`src/rtl/design_mux_pkg.sv`:
```
// Shared definitions for the design multiplexer: register map, CTRL layout, bus FSM states.
// Pure declarations; no latency or backpressure of its own.
package design_mux_pkg;

    localparam logic [2:0] REG_CTRL    = 3'd0;
    localparam logic [2:0] REG_COUNTER = 3'd1;
    localparam logic [2:0] REG_CUSTOM  = 3'd2;
    localparam logic [2:0] REG_OVR_EN  = 3'd3;
    localparam logic [2:0] REG_OVR_VAL = 3'd4;
    localparam logic [2:0] REG_OVR_OEB = 3'd5;
    localparam logic [2:0] REG_IO_IN   = 3'd6;
    localparam logic [2:0] REG_ID      = 3'd7;

    localparam int CTRL_OVR_ACT = 0;
    localparam int CTRL_RST_OVR = 1;
    localparam int CTRL_SEL_LSB = 2;
    localparam int CTRL_SEL_W   = 8;
    localparam int CTRL_BUSY    = 10;

    localparam int MAP_BIT = 23;

    typedef enum logic [1:0] {
        WB_IDLE = 2'd0,
        WB_BUSY = 2'd1,
        WB_ACK  = 2'd2
    } wb_state_t;

endpackage

```
`src/rtl/design_mux_wb.sv`:
```
// Wishbone slave FSM and register file; ack two cycles after a request is sampled, write commits leaving ACK.
// One transfer at a time; dropping cyc/stb while busy aborts without ack or write.
module design_mux_wb
    import design_mux_pkg::*;
#(
    parameter int NUM_DESIGNS = 8,
    parameter int IO_W        = 32
) (
    input  logic            clk,
    input  logic            rst,
    input  logic [31:0]     adr,
    input  logic [31:0]     wr_data,
    input  logic            we,
    input  logic            cyc,
    input  logic            stb,
    output logic [31:0]     rd_data,
    output logic            ack,
    input  logic [IO_W-1:0] pad_val,
    input  logic            switch_busy,
    output logic            ovr_act,
    output logic            rst_ovr,
    output logic [7:0]      sel,
    output logic            ctrl_wr,
    output logic [7:0]      ctrl_sel,
    output logic [31:0]     custom,
    output logic [31:0]     ovr_en,
    output logic [31:0]     ovr_val,
    output logic [31:0]     ovr_oeb
);

    wb_state_t   state;
    logic [2:0]  idx;
    logic        mapped;
    logic        wr;
    logic [31:0] wdat;
    logic [31:0] counter;
    logic [31:0] rdata;
    logic        commit;
    logic        unused_adr;

    assign unused_adr = ^{adr[31:24], adr[22:5], adr[1:0]};

    assign commit   = (state == WB_ACK) && wr && mapped;
    assign ctrl_wr  = commit && (idx == REG_CTRL);
    assign ctrl_sel = wdat[CTRL_SEL_LSB +: CTRL_SEL_W];

    always_comb begin
        rdata = '1;
        if (mapped) begin
            case (idx)
                REG_CTRL: begin
                    rdata = '0;
                    rdata[CTRL_OVR_ACT]                  = ovr_act;
                    rdata[CTRL_RST_OVR]                  = rst_ovr;
                    rdata[CTRL_SEL_LSB +: CTRL_SEL_W]    = sel;
                    rdata[CTRL_BUSY]                     = switch_busy;
                end
                REG_COUNTER: rdata = counter;
                REG_CUSTOM:  rdata = custom;
                REG_OVR_EN:  rdata = ovr_en;
                REG_OVR_VAL: rdata = ovr_val;
                REG_OVR_OEB: rdata = ovr_oeb;
                REG_IO_IN:   rdata = 32'(pad_val);
                REG_ID:      rdata = {16'(NUM_DESIGNS), 16'(IO_W)};
                default:     rdata = '1;
            endcase
        end
    end

    always_ff @(posedge clk) begin
        if (rst) begin
            state   <= WB_IDLE;
            ack     <= 1'b0;
            rd_data <= '0;
            idx     <= '0;
            mapped  <= 1'b0;
            wr      <= 1'b0;
            wdat    <= '0;
            counter <= '0;
            ovr_act <= 1'b0;
            rst_ovr <= 1'b1;
            sel     <= '0;
            custom  <= '0;
            ovr_en  <= '0;
            ovr_val <= '0;
            ovr_oeb <= '0;
        end else begin
            counter <= counter + 32'd1;
            ack     <= 1'b0;
            case (state)
                WB_IDLE: begin
                    if (cyc && stb) begin
                        state  <= WB_BUSY;
                        idx    <= adr[4:2];
                        mapped <= adr[MAP_BIT];
                        wr     <= we;
                        wdat   <= wr_data;
                    end
                end
                WB_BUSY: begin
                    if (cyc && stb) begin
                        state   <= WB_ACK;
                        ack     <= 1'b1;
                        rd_data <= rdata;
                    end else begin
                        state <= WB_IDLE;
                    end
                end
                WB_ACK: begin
                    state <= WB_IDLE;
                    if (commit) begin
                        // A counter write lands after the increment above, so it wins.
                        case (idx)
                            REG_CTRL: begin
                                ovr_act <= wdat[CTRL_OVR_ACT];
                                rst_ovr <= wdat[CTRL_RST_OVR];
                                sel     <= wdat[CTRL_SEL_LSB +: CTRL_SEL_W];
                            end
                            REG_COUNTER: counter <= wdat;
                            REG_CUSTOM:  custom  <= wdat;
                            REG_OVR_EN:  ovr_en  <= wdat;
                            REG_OVR_VAL: ovr_val <= wdat;
                            REG_OVR_OEB: ovr_oeb <= wdat;
                            default: ;
                        endcase
                    end
                end
                default: state <= WB_IDLE;
            endcase
        end
    end

endmodule

```
`src/rtl/design_mux_gen.sv`:
```
// Selects one of NUM_DESIGNS user designs onto the pads, with a timed reset/tri-state hold on every switch.
// Pad paths are combinational from registered state; register access goes through design_mux_wb.
module design_mux_gen
    import design_mux_pkg::*;
#(
    parameter int          NUM_DESIGNS = 8,
    parameter int          IO_W        = 32,
    parameter int          SW_HOLD     = 16,
    parameter logic [31:0] IDLE_PAT    = 32'h0228A64C
) (
    input  logic                        wb_clk_i,
    input  logic                        wb_rst_i,
    input  logic [IO_W+4:0]             io_in,
    output logic [IO_W+4:0]             io_out,
    output logic [IO_W+4:0]             io_oeb,
    input  logic [31:0]                 wbs_adr_i,
    input  logic [31:0]                 wbs_dat_i,
    input  logic                        wbs_we_i,
    input  logic                        wbs_cyc_i,
    input  logic                        wbs_stb_i,
    output logic [31:0]                 wbs_dat_o,
    output logic                        wbs_ack_o,
    input  logic [NUM_DESIGNS*IO_W-1:0] des_do,
    input  logic [NUM_DESIGNS*IO_W-1:0] des_oeb,
    output logic [NUM_DESIGNS-1:0]      des_rst_n,
    output logic [31:0]                 custom_settings
);

    localparam logic [IO_W-1:0] IDLE_LO = IDLE_PAT[IO_W-1:0];

    logic            ovr_act;
    logic            rst_ovr;
    logic [7:0]      reg_sel;
    logic            ctrl_wr;
    logic [7:0]      ctrl_sel;
    logic [31:0]     ovr_en;
    logic [31:0]     ovr_val;
    logic [31:0]     ovr_oeb;
    logic [7:0]      active_sel;
    logic [7:0]      pend_sel;
    logic            switch_busy;
    logic [7:0]      hold_cnt;
    logic            rst_base;
    logic [IO_W-1:0] src_do;
    logic [IO_W-1:0] src_oeb;
    logic [IO_W-1:0] pad_do;
    logic [IO_W-1:0] pad_oeb;
    logic            unused_sig;

    assign unused_sig = ^{io_in[4:1], reg_sel};

    design_mux_wb #(
        .NUM_DESIGNS (NUM_DESIGNS),
        .IO_W        (IO_W)
    ) u_wb (
        .clk         (wb_clk_i),
        .rst         (wb_rst_i),
        .adr         (wbs_adr_i),
        .wr_data     (wbs_dat_i),
        .we          (wbs_we_i),
        .cyc         (wbs_cyc_i),
        .stb         (wbs_stb_i),
        .rd_data     (wbs_dat_o),
        .ack         (wbs_ack_o),
        .pad_val     (io_in[IO_W+4:5]),
        .switch_busy (switch_busy),
        .ovr_act     (ovr_act),
        .rst_ovr     (rst_ovr),
        .sel         (reg_sel),
        .ctrl_wr     (ctrl_wr),
        .ctrl_sel    (ctrl_sel),
        .custom      (custom_settings),
        .ovr_en      (ovr_en),
        .ovr_val     (ovr_val),
        .ovr_oeb     (ovr_oeb)
    );

    // Hold restarts only when the newest sel differs from the one already being switched to.
    always_ff @(posedge wb_clk_i) begin
        if (wb_rst_i) begin
            active_sel  <= '0;
            pend_sel    <= '0;
            switch_busy <= 1'b0;
            hold_cnt    <= '0;
        end else if (ctrl_wr && (switch_busy ? (ctrl_sel != pend_sel) : (ctrl_sel != active_sel))) begin
            switch_busy <= 1'b1;
            pend_sel    <= ctrl_sel;
            hold_cnt    <= 8'(SW_HOLD);
        end else if (switch_busy) begin
            if (hold_cnt == 8'd1) begin
                switch_busy <= 1'b0;
                active_sel  <= pend_sel;
            end else begin
                hold_cnt <= hold_cnt - 8'd1;
            end
        end
    end

    assign rst_base = ovr_act ? rst_ovr : io_in[0];

    always_comb begin
        src_do    = IDLE_LO;
        src_oeb   = '0;
        des_rst_n = '0;
        for (int i = 0; i < NUM_DESIGNS; i++) begin
            if (active_sel == 8'(i)) begin
                src_do       = des_do[i*IO_W +: IO_W];
                src_oeb      = des_oeb[i*IO_W +: IO_W];
                des_rst_n[i] = rst_base && !switch_busy;
            end
        end
        pad_do  = switch_busy ? '0 : src_do;
        pad_oeb = switch_busy ? '1 : src_oeb;
        for (int b = 0; b < IO_W; b++) begin
            if (ovr_en[b]) begin
                pad_do[b]  = ovr_val[b];
                pad_oeb[b] = ovr_oeb[b];
            end
        end
    end

    assign io_out = {pad_do, 5'b00000};
    assign io_oeb = {pad_oeb, 5'b11111};

endmodule

```
`config.mk`:
```
export PLATFORM = ihp-sg13g2
export DESIGN_NAME = design_mux_gen
export DESIGN_NICKNAME = d
export VERILOG_FILES = /design/src/rtl/design_mux_pkg.sv /design/src/rtl/design_mux_wb.sv /design/src/rtl/design_mux_gen.sv
export SDC_FILE = /design/constraint.sdc
export NUM_CORES = 1
export LEC_CHECK = 0
export BUFFER_PORTS_ARGS = -buffer_cell sg13g2_buf_2
export CORE_UTILIZATION = 48
export DETAILED_ROUTE_END_ITERATION = 7
export PLACE_DENSITY = 0.8
export REMOVE_ABC_BUFFERS = 1
export SYNTH_ARGS = -nofsm -noshare
export SYNTH_HDL_FRONTEND = slang
export SYNTH_HIERARCHICAL = 1
export SYNTH_SLANG_ARGS = --single-unit
```
`constraint.sdc`:
```
create_clock -name wb_clk_i -period 1.6 [get_ports wb_clk_i]
set_input_delay 0.08 -clock wb_clk_i [delete_from_list [all_inputs] [get_ports wb_clk_i]]
set_output_delay 0.08 -clock wb_clk_i [all_outputs]
set_load 0.02 [all_outputs]
```
Word-level counts from Yosys, hierarchy flattened
Cells that the tools add are included.
Widths: inputs -> output; s select.
{"block": "totals", "register_bits": 267, "input_bits": 618}
{"block": "classes", "add_sub_neg": 2, "n_eq_ne": 21, "mux": 107, "bitwise": 3, "n_reduce_logical": 23}
{"cell": "$mux 32", "count": 22}
{"cell": "$pmux 32 s8", "count": 1}
{"cell": "$mux 1", "count": 78}
{"cell": "$add 32x1->32 const B", "count": 1}
{"cell": "$eq 8x3->1 const B", "count": 4}
{"cell": "$reduce_and 3->1", "count": 6}
{"cell": "$eq 8x1->1 const B", "count": 2}
{"cell": "$eq 8x2->1 const B", "count": 2}
{"cell": "$ne 8x8->1", "count": 2}
{"cell": "$mux 5", "count": 3}
{"cell": "$eq 3x3->1 const B", "count": 4}
{"cell": "$logic_not 8->1", "count": 1}
{"cell": "$reduce_and 2->1", "count": 4}
{"cell": "$sub 8x1->8 const B", "count": 1}
{"cell": "$eq 3x2->1 const B", "count": 2}
{"cell": "$logic_and 1x1->1", "count": 6}
{"cell": "$mux 2", "count": 2}
{"cell": "$pmux 2 s2", "count": 1}
{"cell": "$reduce_or 2->1", "count": 2}
{"cell": "$eq 3x1->1 const B", "count": 1}
{"cell": "$logic_not 3->1", "count": 1}
{"cell": "$not 1->1", "count": 3}
{"cell": "$eq 2x1->1 const B", "count": 1}
{"cell": "$eq 2x2->1 const B", "count": 1}
{"cell": "5 further kinds", "count": 5}

Longest topological paths before layout
Gate-level depths: netlist of run 1.
{"block": "depth", "depth_word": 11, "depth_mapped": 12, "ltp_nobuf": 9}

Hierarchy
Netlist of run 1, hierarchy kept.
{"mod": "design_mux_wb", "instances": 1, "cells_each": 1391, "area_each_um2": 22619.0, "seq_area_each_um2": 11855.3}
{"mod": "design_mux_gen", "instances": 1, "cells_each": 935, "area_each_um2": 12460.3, "seq_area_each_um2": 1224.7}

Least setup slack after synthesis of run 1
No wires, ideal clock.
{"block": "synth_timing", "path_type": "register to register", "start": "reg u_wb.state[0]", "end": "reg pend_sel[4]", "arrival_time_ps": 1413, "path_slack_ps": 66, "stages_incl_launch_ff": 12, "n_path_buf": 4, "period_less_slack_ps": 1534, "cell_sequence": "dfrbpq_1 -> inv_2 -> and4_1 -> buf_4 -> nand2_1 -> inv_1 -> buf_2 -> buf_1 -> inv_1 -> a21oi_2 -> buf_8 -> mux2_1"}
{"block": "synth_via", "elab_chain_cells": 5}
{"element": "start, declared", "line_no": "design_mux_wb.sv:31", "rtl": "wb_state_t state;"}
{"element": "start signal, assigned", "line_no": "design_mux_wb.sv:72", "rtl": "state <= WB_IDLE;"}
{"element": "start signal, assigned", "line_no": "design_mux_wb.sv:93", "rtl": "state <= WB_BUSY;"}
{"element": "start signal, assigned", "line_no": "design_mux_wb.sv:102", "rtl": "state <= WB_ACK;"}
{"element": "$eq 2x2->1", "line_no": "design_mux_wb.sv:43", "rtl": "assign commit = (state == WB_ACK) && wr && mapped;"}
{"element": "$logic_and 1x1->1 (2 in a row)", "line_no": "design_mux_wb.sv:43"}
{"element": "$logic_and 1x1->1", "line_no": "design_mux_wb.sv:44", "rtl": "assign ctrl_wr = commit && (idx == REG_CTRL);"}
{"element": "via ctrl_wr", "line_no": "design_mux_gen.sv:34", "rtl": "logic ctrl_wr;"}
{"element": "$logic_and 1x1->1", "line_no": "design_mux_gen.sv:85", "rtl": "end else if (ctrl_wr && (switch_busy ? (ctrl_sel != pend_sel) : (ctrl_sel != active_sel))) begin"}
{"element": "end signal, assigned", "line_no": "design_mux_gen.sv:87", "rtl": "pend_sel <= ctrl_sel;"}
{"element": "end, declared", "line_no": "design_mux_gen.sv:40", "rtl": "logic [7:0] pend_sel;"}
The timed path passes the listed nets, and every way through them passes these cells.
A chain may end at the register's enable or synchronous reset.

Worst setup path after layout of run 1
{"block": "layout_timing", "start": "reg active_sel[2]", "end": "out io_out[22]"}
{"block": "layout_via", "elab_chain_cells": 11, "word_cells_on_any_way": 18, "cone_classes": "7 x eq/ne; 10 x mux; 1 x reduce/logical"}
{"element": "start, declared", "line_no": "design_mux_gen.sv:39", "rtl": "logic [7:0] active_sel;"}
{"element": "start signal, assigned", "line_no": "design_mux_gen.sv:92", "rtl": "active_sel <= pend_sel;"}
{"element": "$logic_not 8->1", "line_no": "design_mux_gen.sv:106", "rtl": "if (active_sel == 8'(i)) begin"}
{"element": "$mux 32 (7 in a row)", "line_no": "design_mux_gen.sv:106"}
{"element": "$mux 32 (*)", "line_no": "design_mux_gen.sv:106"}
{"element": "$mux 32 (*)", "line_no": "design_mux_gen.sv:112", "rtl": "pad_do = switch_busy ? '0 : src_do;"}
{"element": "$mux 1 (*)", "line_no": "design_mux_gen.sv:115", "rtl": "if (ovr_en[b]) begin"}
{"element": "end, declared", "line_no": "design_mux_gen.sv:14", "rtl": "output logic [IO_W+4:0] io_out,"}
Mark *: on every way between the ends. The rest lies on a longest branch, timed or not.

==> impl_metrics.json, run 1 <==
{
  "status": "complete, but fails checks",
  "violations": "negative setup slack",
  "timing.rr.start": "u_wb/idx[0]$_SDFFE_PP0P_",
  "crit_fanout": 6,
  "rsz0062_at_grt": "yes",
  "placementRows": 71,
  "dieArea_mm2": 0.0932,
  "finalWirelength_um": 141000,
  "cts_inserted_buffers": 43,
  "io_pins": 765,
  "n_antenna_cell": 0,
  "antenna_found_initial": 0,
  "drcViolationCount": 0,
  "sw_frac_of_total": 0.179,
  "die_w_um": 305,
  "wire_per_inst_um": 39.1,
  "fin_skew_ps": 9.13,
  "grt_pass1_wl_um": 191000,
  "power_density_mw_per_mm2": 335,
  "period_needed_ps": 1900,
  "p_leak_nw": 1790,
  "ant_nets": 0,
  "synth_seq_cells": 267,
  "dp.cells": 3430,
  "place.gp.congestion": 0.648,
  "clock_sinks": 267,
  "rrSetupSlack_ps": 40,
  "p_sw_mw": 3.07,
  "postPlaceCellArea_mm2": 0.0442,
  "cp.arrival_ps": 1820,
  "internal-power_mw": 14.1,
  "wl_metal4_um": 16700,
  "path_clk_slew_ps": 30,
  "metal2_length_um": 64300,
  "layout_worst_path_cycle_share": 1.19,
  "syn2layout_area_growth_pct": 45.9,
  "fin_ws_ps": -302,
  "synth_top_cell_area_share": 0.373,
  "finalPower_mw": 17.1,
  "dr.pass1.iters": 5,
  "setup_violations": 64,
  "synth_comb_area_leader": "compound AO/OA/AOI/OAI gates",
  "grt.total_usage": 0.182,
  "syn-cell-area_mm2": 0.0351,
  "synth.most_common_cell": "nand2_1",
  "numPortBuffers": 722,
  "clock.fmax_mhz": 526,
  "start_util": 0.485,
  "cts_max_path_buffers": 3,
  "die_y_um": 305,
  "drv_cap": 0,
  "fin_cells": 3609,
  "tap_cells": 0,
  "layout-drive-gt1-share": 0.306,
  "metal3WireLength_um": 58800,
  "syn_area_per_cell_um2": 15.1,
  "peakVddDrop_mv": 21.4,
  "yosysTopAreaCell": "dfrbpq_1",
  "synth.area.top_cells": "dfrbpq_1 (37%), mux2_1 (9.1%), nand2_1 (8.5%)",
  "comb_power_share": 0.098,
  "tns_ps": -7310,
  "rr_endpoint": "u_wb/rd_data[23]$_SDFFE_PP0P_",
  "grt_max_degree": 9,
  "synth_seq_area_share": 0.373,
  "hold_depth": 4,
  "synth_simple_gate_area_frac": 0.184,
  "drv_fanout": 0,
  "synthMuxAreaShare": 0.140,
  "hold_class": "in -> reg",
  "final_design_area_no_fill_mm2": 0.0512,
  "clkPwrFrac": 0.366,
  "gr-total-overflow": 0,
  "hold-path-endpoint": "u_wb/state[1]$_SDFFE_PP0P_",
  "crit_path_end_kind": "output pin",
  "min_from": "wbs_cyc_i",
  "nets": 4222,
  "cts_max_level": 3,
  "grt_pass1_vias": 22600,
  "seqPwrFrac": 0.536,
  "synth_common_cells": "nand2_1 (410), a21oi_1 (305), dfrbpq_1 (267)",
  "via_count": 24200,
  "cts_tree": "done",
  "synth-xor-area-share": 0.0186,
  "startpoint_type": "register",
  "core-area_mm2": 0.0724,
  "syn_inst": 2326,
  "clockRootBuffer": "buf_8",
  "clk_latency_ps": 320,
  "synth_warnings": 4,
  "final_max_slew_viol_count": 0,
  "dr.first_iter.drc_count": 2619,
  "slew_headroom": 0.839,
  "worstMarginPinSlew_ps": 405,
  "ys.flop_type": "dfrbpq_1",
  "final-hold-violation-count": 0,
  "vias_per_cell": 6.72,
  "reg2reg_depth": 6,
  "synth_cell_types": 39,
  "synth_compound_area_frac": 0.197,
  "hpwl_um": 110000,
  "crit_type": "reg -> out",
  "critical_path_required_ps": 1520
}
power groups by stage:
stage                     clock network, mW  registers (mW)  logic [mW]
final                                  6.28            9.18        1.68
after CTS                              6.22            9.18        1.57
after global placement                    0            9.25        1.43
after global routing                   6.46            9.18        1.77
after floorplan                           0            9.26       0.550
after detailed placement                  0            9.25        1.46
worst max path at each step:
stage	startpoint	cells after the start	end	slack, ps
floorplan	active_sel[1]$_SDFFE_PP0P_	5	io_out[27]	-1960
global placement	active_sel[0]$_SDFFE_PP0P_	9	io_oeb[34]	-160
detailed placement	active_sel[0]$_SDFFE_PP0P_	9	io_oeb[34]	-150
CTS	active_sel[1]$_SDFFE_PP0P_	9	io_oeb[34]	-210
global route	active_sel[2]$_SDFFE_PP0P_	11	io_out[22]	-390
finish	active_sel[2]$_SDFFE_PP0P_	11	io_out[22]	-300
logic make-up after synthesis:
kind of cell / Yosys count
AO/OA/AOI/OAI: 678
XOR/XNOR: 45
buffers and inverters: 329
flip-flops: 267
multiplexers: 221
other: 3
AND/OR/NAND/NOR: 783
sequential cells by signal, indices dropped and copies added (netlist names):
name and cells:
u_wb/sel 8, u_wb/ovr_oeb 32, u_wb/ovr_act 1, u_wb/custom 32, u_wb/wr 1, u_wb/ovr_en 32
pend_sel 8, u_wb/counter 32, u_wb/rst_ovr 1, active_sel 8, u_wb/rd_data 32, u_wb/idx 3
u_wb/state 2, switch_busy 1, u_wb/ack 1, u_wb/wdat 32, u_wb/mapped 1, u_wb/ovr_val 32
hold_cnt 8
worst max-delay path, stage by stage (launching register included):
cell and delay, ps:
dfrbpq_2 230, buf_8 110, buf_8 80, buf_8 60, buf_8 60, buf_8 70, mux2_1 180, a221oi_1 230
a21oi_2 110, o21ai_1 140, o21ai_1 100, buf_2 130
metrics by stage:
step	utilization	worst slack [ps]	hold slack [ps]
floorplan	-	-1960	133
global route	0.707	-392	38.0
CTS	0.685	-209	19.8
detailed placement	0.611	-153	260
global placement	0.611	-163	254
finish	0.707	-302	58.7
layer usage:
metal,vias up,GRT usage,share of wire
Metal5,-,0.000221,0.0080
Metal4,131,0.0333,0.12
Metal3,1962,0.280,0.42
Metal2,11400,0.435,0.46
Metal1,10800,-,-
layout by cell type (no fill, tap or decap), types with 32 or more instances in the layout:
cell type / netlist / final
buf_2: 93 / 773
nand2_1: 410 / 403
a21oi_1: 305 / 281
tiehi: 2 / 272
dfrbpq_1: 267 / 259
buf_1: 137 / 240
mux2_1: 176 / 175
o21ai_1: 150 / 150
buf_8: 20 / 124
a22oi_1: 106 / 106
nor2_1: 99 / 89
buf_16: 2 / 83
a221oi_1: 70 / 70
inv_1: 50 / 48
mux4_1: 45 / 45
a21o_1: 44 / 44
nand3_1: 41 / 41
nor3_1: 49 / 41
dlygate4sd3_1: 0 / 39
and2_1: 35 / 32
repair_timing:
action | 4_1_cts | 5_1_grt
setup buffers | 59 | 45
endpoints found under the hold margin | 39 | 0
gates resized for setup | 283 | 161
setup endpoints to repair | 72 | 120
hold buffers | 39 | 0
pin swaps | 102 | 119
area by class of cell:
cell class	instances	area [µm²]
Clock buffer	50	2070
Timing Repair Buffer	1236	14400
Sequential cell	267	13100
Multi-Input combinational cell	1727	19300
Fill cell	3208	21200
Tie cell	277	2010
Inverter	52	305
Note: power is estimated with default switching activity, not from simulation.
==> inputs of run 2 (changes only) <==
--- a/config.mk
+++ b/config.mk
@@ -5,10 +5,11 @@
 export SDC_FILE = /design/constraint.sdc
 export NUM_CORES = 1
 export LEC_CHECK = 0
+export ABC_AREA = 1
 export BUFFER_PORTS_ARGS = -buffer_cell sg13g2_buf_2
-export CORE_UTILIZATION = 48
+export CORE_UTILIZATION = 47
 export DETAILED_ROUTE_END_ITERATION = 7
-export PLACE_DENSITY = 0.8
+export PLACE_DENSITY = 0.79
 export REMOVE_ABC_BUFFERS = 1
 export SYNTH_ARGS = -nofsm -noshare
 export SYNTH_HDL_FRONTEND = slang
==> impl_metrics.json, run 2 <==
{
  "clk_latency_ps": 310,
  "synth_cell_types": 36,
  "yosysTopAreaCell": "dfrbpq_1",
  "synth_seq_area_share": 0.402,
  "vias_per_cell": 5.95,
  "crit_fanout": 4,
  "comb_power_share": 0.089,
  "synth_simple_gate_area_frac": 0.240,
  "syn_inst": 2578,
  "hold_class": "in -> reg",
  "dr.pass1.iters": 5,
  "status": "complete, but fails checks",
  "final_common_cell": "buf_2",
  "die_w_um": 298,
  "synth_comb_area_leader": "simple AND/OR/NAND/NOR gates",
  "grt_pass1_vias": 21400,
  "clkPwrFrac": 0.369,
  "rsz0062_at_grt": "yes",
  "clockRootBuffer": "buf_8",
  "cts_inserted_buffers": 43,
  "critical_path_required_ps": 1780,
  "synth_top_cell_area_share": 0.402,
  "ys.flop_type": "dfrbpq_1",
  "cts_tree": "done",
  "startpoint_type": "register",
  "numPortBuffers": 722,
  "synth_seq_cells": 267,
  "synth-xor-area-share": 0.00982,
  "hpwl_um": 94400,
  "tap_cells": 0,
  "path_cells": "nand3_1 -> nor3_2 -> nand4_1 -> buf_4 -> nor3_2 -> nand4_1 -> nor3_2 -> nand4_1 -> nor3_2 -> nand4_1 -> nor3_2 -> buf_2 -> nand3_1 -> nor2_1 -> nand2_1 -> nor2b_1 -> nor2b_2",
  "wire_per_inst_um": 31.3,
  "synthMuxAreaShare": 0,
  "via_count": 23400,
  "dr.first_iter.drc_count": 2004,
  "placementRows": 69,
  "worst-path-stages": 17,
  "slew_headroom": 0.772,
  "final_max_slew_viol_count": 0,
  "place_ws_ps": -713,
  "nets": 4546,
  "critical-path-max-stage-delay_ps": 210,
  "worstMarginPinSlew_ps": 572,
  "ant_nets": 0,
  "gr-total-overflow": 0,
  "n_antenna_cell": 0,
  "violations": "negative setup slack",
  "place.gp.congestion": 0.620,
  "synth_warnings": 4,
  "layout-drive-gt1-share": 0.306,
  "tns_ps": -23580,
  "wl_metal4_um": 11400,
  "synth_compound_area_frac": 0.227,
  "p_sw_mw": 3.02,
  "sw_frac_of_total": 0.177,
  "setup_violations": 84,
  "fin_ws_ps": -725,
  "layout_common_cells": "buf_2 (763), nand2_1 (381), o21ai_1 (340)",
  "metal3WireLength_um": 54800,
  "clock.fmax_mhz": 430,
  "final-hold-violation-count": 0,
  "drcViolationCount": 0,
  "hold_depth": 3,
  "crit_type": "reg -> reg",
  "synth.most_common_cell": "nand2_1",
  "slowest_stage": "nand4_1",
  "grt_max_degree": 9,
  "syn_area_per_cell_um2": 12.6,
  "cts_max_path_buffers": 3,
  "crit_path_end_kind": "register",
  "finalPower_mw": 17.0,
  "cts_max_level": 3,
  "reg2reg_depth": 17,
  "internal-power_mw": 14.0,
  "period_needed_ps": 2330,
  "finalWirelength_um": 123000,
  "syn-cell-area_mm2": 0.0325,
  "antenna_found_initial": 0,
  "worst_path_most_repeated_cell": "nor3_2",
  "die_y_um": 298,
  "core-area_mm2": 0.0685,
  "layout_worst_path_cycle_share": 1.45,
  "metal2_length_um": 56300,
  "path_buf_inv": 2,
  "grt.total_usage": 0.167,
  "seqPwrFrac": 0.542,
  "cp.arrival_ps": 2510,
  "clock_sinks": 267,
  "fin_skew_ps": 16.6,
  "io_pins": 765,
  "start_util": 0.475,
  "synth_common_cells": "nand2_1 (509), o21ai_1 (340), inv_1 (325)",
  "power_density_mw_per_mm2": 341,
  "drv_fanout": 0,
  "drv_cap": 0,
  "syn2layout_area_growth_pct": 53.2,
  "synth.area.top_cells": "dfrbpq_1 (40%), nand2_1 (11%), o21ai_1 (9.5%)",
  "path_clk_slew_ps": 30,
  "peakVddDrop_mv": 14.1,
  "postPlaceCellArea_mm2": 0.0425,
  "dieArea_mm2": 0.0889,
  "cp_top_family": "simple AND/OR/NAND/NOR gates",
  "p_leak_nw": 1620,
  "grt_pass1_wl_um": 167000,
  "final_design_area_no_fill_mm2": 0.0498
}
run 2: cell count changes after synthesis, sizes merged, moves of 28 or more:
cell / change
inv: +283
nor3: -28
nand3: +39
mux4: -45
o21ai: +190
nand2b: +52
nand2: +109
a21o: -38
buf: -66
mux2: -176
nor2: +102
a22oi: -68
run 2: what timing repair did:
item                                   in CTS  in global routing
hold buffers                               44                  1
pin swaps                                 123                 97
setup endpoints to repair                  84                136
endpoints found under the hold margin      48                  1
resized for setup                         269                196
setup buffers                              94                 94
run 2: worst paths after layout:
path | startpoint | to | slack (ps)
min | io_in[21] | u_wb/rd_data[16]$_SDFFE_PP0P_ | 30
min reg2reg | u_wb/ovr_val[11]$_SDFFE_PP0P_ | u_wb/ovr_val[11]$_SDFFE_PP0P_ | 300
max reg2reg | u_wb/counter[2]$_SDFF_PP0_ | u_wb/counter[31]$_SDFF_PP0_ | -730
max | u_wb/counter[2]$_SDFF_PP0_ | u_wb/counter[31]$_SDFF_PP0_ | -730
run 2: power by group through the flow:
stage / logic, mW / clock network [mW] / registers (mW)
after floorplan: 0.594 / 0 / 9.28
after global placement: 1.27 / 0 / 9.28
after detailed placement: 1.29 / 0 / 9.28
after CTS: 1.41 / 6.24 / 9.21
after global routing: 1.62 / 6.50 / 9.22
final: 1.51 / 6.28 / 9.21
run 2: routing by layer:
| metal | track usage | share of wire | vias to the layer above |
|---|---|---|---|
| Metal5 | 0.00100 | 0.0035 | - |
| Metal4 | 0.0103 | 0.093 | 30 |
| Metal3 | 0.272 | 0.45 | 1498 |
| Metal2 | 0.396 | 0.46 | 10800 |
| Metal1 | - | - | 11100 |
run 2: cells by family (layout without fill, tap and decap cells):
kind of cell	count (synthesis)	in the layout
AO/OA/AOI/OAI	756	756
XOR/XNOR	22	22
buffers and inverters	546	1627
flip-flops	267	267
other	3	277
AND/OR/NAND/NOR	984	984
run 2: per-stage QoR:
step                hold WS, ps  utilization  std cells
floorplan                   133            -       2641
global placement            266        0.621       3721
detailed placement          277        0.621       3721
CTS                        2.13        0.701       3903
global route               1.75        0.728       3933
finish                     33.1        0.728       3933
run 2: worst min-delay path: stages:
cell and delay [ps]:
buf_2 60, a221oi_1 60, a21oi_1 70
run 2: area by class of cell:
type | count | area (µm²)
tie | 277 | 2010
multi-input combinational | 1762 | 16200
timing repair buffer | 1242 | 14400
sequential | 267 | 13100
inverter | 335 | 2010
fill | 3111 | 18700
clock buffer | 50 | 2070
==> inputs of run 3 (changes only) <==
--- a/config.mk
+++ b/config.mk
@@ -10,7 +10,7 @@
 export CORE_UTILIZATION = 47
 export DETAILED_ROUTE_END_ITERATION = 7
 export PLACE_DENSITY = 0.79
-export REMOVE_ABC_BUFFERS = 1
+export SKIP_CTS_REPAIR_TIMING = 1
 export SYNTH_ARGS = -nofsm -noshare
 export SYNTH_HDL_FRONTEND = slang
 export SYNTH_HIERARCHICAL = 1
==> constraint.sdc (replaced) <==
create_clock -name wb_clk_i -period 1.98 [get_ports wb_clk_i]
set_input_delay 0.099 -clock wb_clk_i [delete_from_list [all_inputs] [get_ports wb_clk_i]]
set_output_delay 0.099 -clock wb_clk_i [all_outputs]
set_load 0.02 [all_outputs]
==> impl_metrics.json, run 3 (synthesized netlist as in run 2, its figures left out) <==
{
  "status": "complete, but fails checks",
  "violations": "negative setup slack",
  "drv_cap": 0,
  "clockRootBuffer": "buf_8",
  "peakVddDrop_mv": 6.32,
  "wl_metal4_um": 10300,
  "tns_ps": -2500,
  "layout-drive-gt1-share": 0.251,
  "fin_ws_ps": -367,
  "clk_latency_ps": 310,
  "layout_worst_path_cycle_share": 1.19,
  "critical_path_required_ps": 2180,
  "vias_per_cell": 5.93,
  "finalWirelength_um": 125000,
  "drcViolationCount": 0,
  "via_count": 22300,
  "tap_cells": 0,
  "hold_class": "in -> reg",
  "numPortBuffers": 722,
  "dieArea_mm2": 0.0889,
  "grt_max_degree": 9,
  "worstMarginPinSlew_ps": 373,
  "dr.first_iter.drc_count": 2326,
  "io_pins": 765,
  "power_density_mw_per_mm2": 304,
  "fill_cells": 3679,
  "fin_skew_ps": 6.32,
  "finalPower_mw": 13.6,
  "die_w_um": 298,
  "metal3WireLength_um": 60400,
  "cts_max_path_buffers": 3,
  "final-hold-violation-count": 0,
  "clock.fmax_mhz": 426,
  "hpwl_um": 107000,
  "clock_sinks": 267,
  "grt.total_usage": 0.173,
  "place.gp.congestion": 0.650,
  "die_y_um": 298,
  "cts_max_level": 3,
  "drv_fanout": 0,
  "rsz0062_at_grt": "yes",
  "grt_pass1_wl_um": 169000,
  "dr.pass1.iters": 6,
  "antenna_found_initial": 1,
  "crit_fanout": 3,
  "gr-total-overflow": 0,
  "crit_type": "reg -> reg",
  "cts_tree": "done",
  "start_util": 0.475,
  "period_needed_ps": 2350,
  "wire_per_inst_um": 33.0,
  "startpoint_type": "register",
  "slew_headroom": 0.851,
  "p_leak_nw": 1750,
  "layout_common_cells": "buf_2 (762), nand2_1 (488), o21ai_1 (340)",
  "final_common_cell": "buf_2",
  "metal2_length_um": 53200,
  "ant_nets": 0,
  "cp.arrival_ps": 2540,
  "syn2layout_area_growth_pct": 37.5,
  "setup_violations": 9,
  "final_max_slew_viol_count": 0,
  "nets": 4382,
  "cts_inserted_buffers": 43,
  "placementRows": 69,
  "path_clk_slew_ps": 30,
  "grt_pass1_vias": 20700,
  "core-area_mm2": 0.0685,
  "crit_path_end_kind": "register"
}
==> run 3: layout make-up <==
| type | instances | area (µm²) | area share |
|---|---|---|---|
| Sequential cell | 267 | 13100 | 0.293 |
| Tie cell | 277 | 2010 | 0.0450 |
| Timing Repair Buffer | 1078 | 10000 | 0.224 |
| Antenna cell | 1 | 5.44 | 0.000122 |
| Inverter | 335 | 1880 | 0.0419 |
| Multi-Input combinational cell | 1762 | 15700 | 0.350 |
| Clock buffer | 50 | 2070 | 0.0463 |
==> run 3: power by group <==
group | internal (mW) | switching (mW)
registers | 7.39 | 0.0746
clock network | 3.33 | 1.65
logic | 0.526 | 0.623
==> run 3: routing by layer <==
metal	global-route usage	up-vias	part of all wire
Metal5	0.00135	-	0.0051
Metal2	0.383	10300	0.43
Metal4	0.00870	54	0.083
Metal1	-	10700	-
Metal3	0.304	1284	0.48
==> run 3: final timing paths <==
check	from	endpoint	slack, ps	cells after the start
worst max-delay path	u_wb/counter[2]$_SDFF_PP0_	u_wb/counter[31]$_SDFF_PP0_	-370	17
worst min-delay path	wbs_dat_i[25]	u_wb/wdat[25]$_SDFFE_PP0P_	0.7	3
worst max register to register	u_wb/counter[2]$_SDFF_PP0_	u_wb/counter[31]$_SDFF_PP0_	-370	17
worst min register to register	u_wb/ovr_val[12]$_SDFFE_PP0P_	u_wb/ovr_val[12]$_SDFFE_PP0P_	300	2
==> run 3: stage by stage <==
step           cells  setup WS (ps)  hold WS [ps]  area, µm²   util
5_1_grt         3770           -502          4.43      44700  0.653
4_1_cts         3718           -252         -25.1      43500  0.636
2_1_floorplan   2852           -533           240      34500      -
3_3_place_gp    3667           -116           289      41500  0.606
3_5_place_dp    3668           -173           297      41500  0.606
6_report        3770           -367         0.698      44700  0.653
==> run 3: critical path, stage by stage, from the launching register on <==
cell,delay [ps]
dfrbpq_1,180
nand3_1,130
nor3_2,110
nand4_1,160
nor3_2,120
nand4_1,230
nor3_2,130
nand4_1,180
nor3_2,120
nand4_1,110
buf_2,120
nor3_2,160
nand4_1,170
buf_2,120
nand2_1,40
nand2_1,40
nor2b_1,80
nor2b_2,40
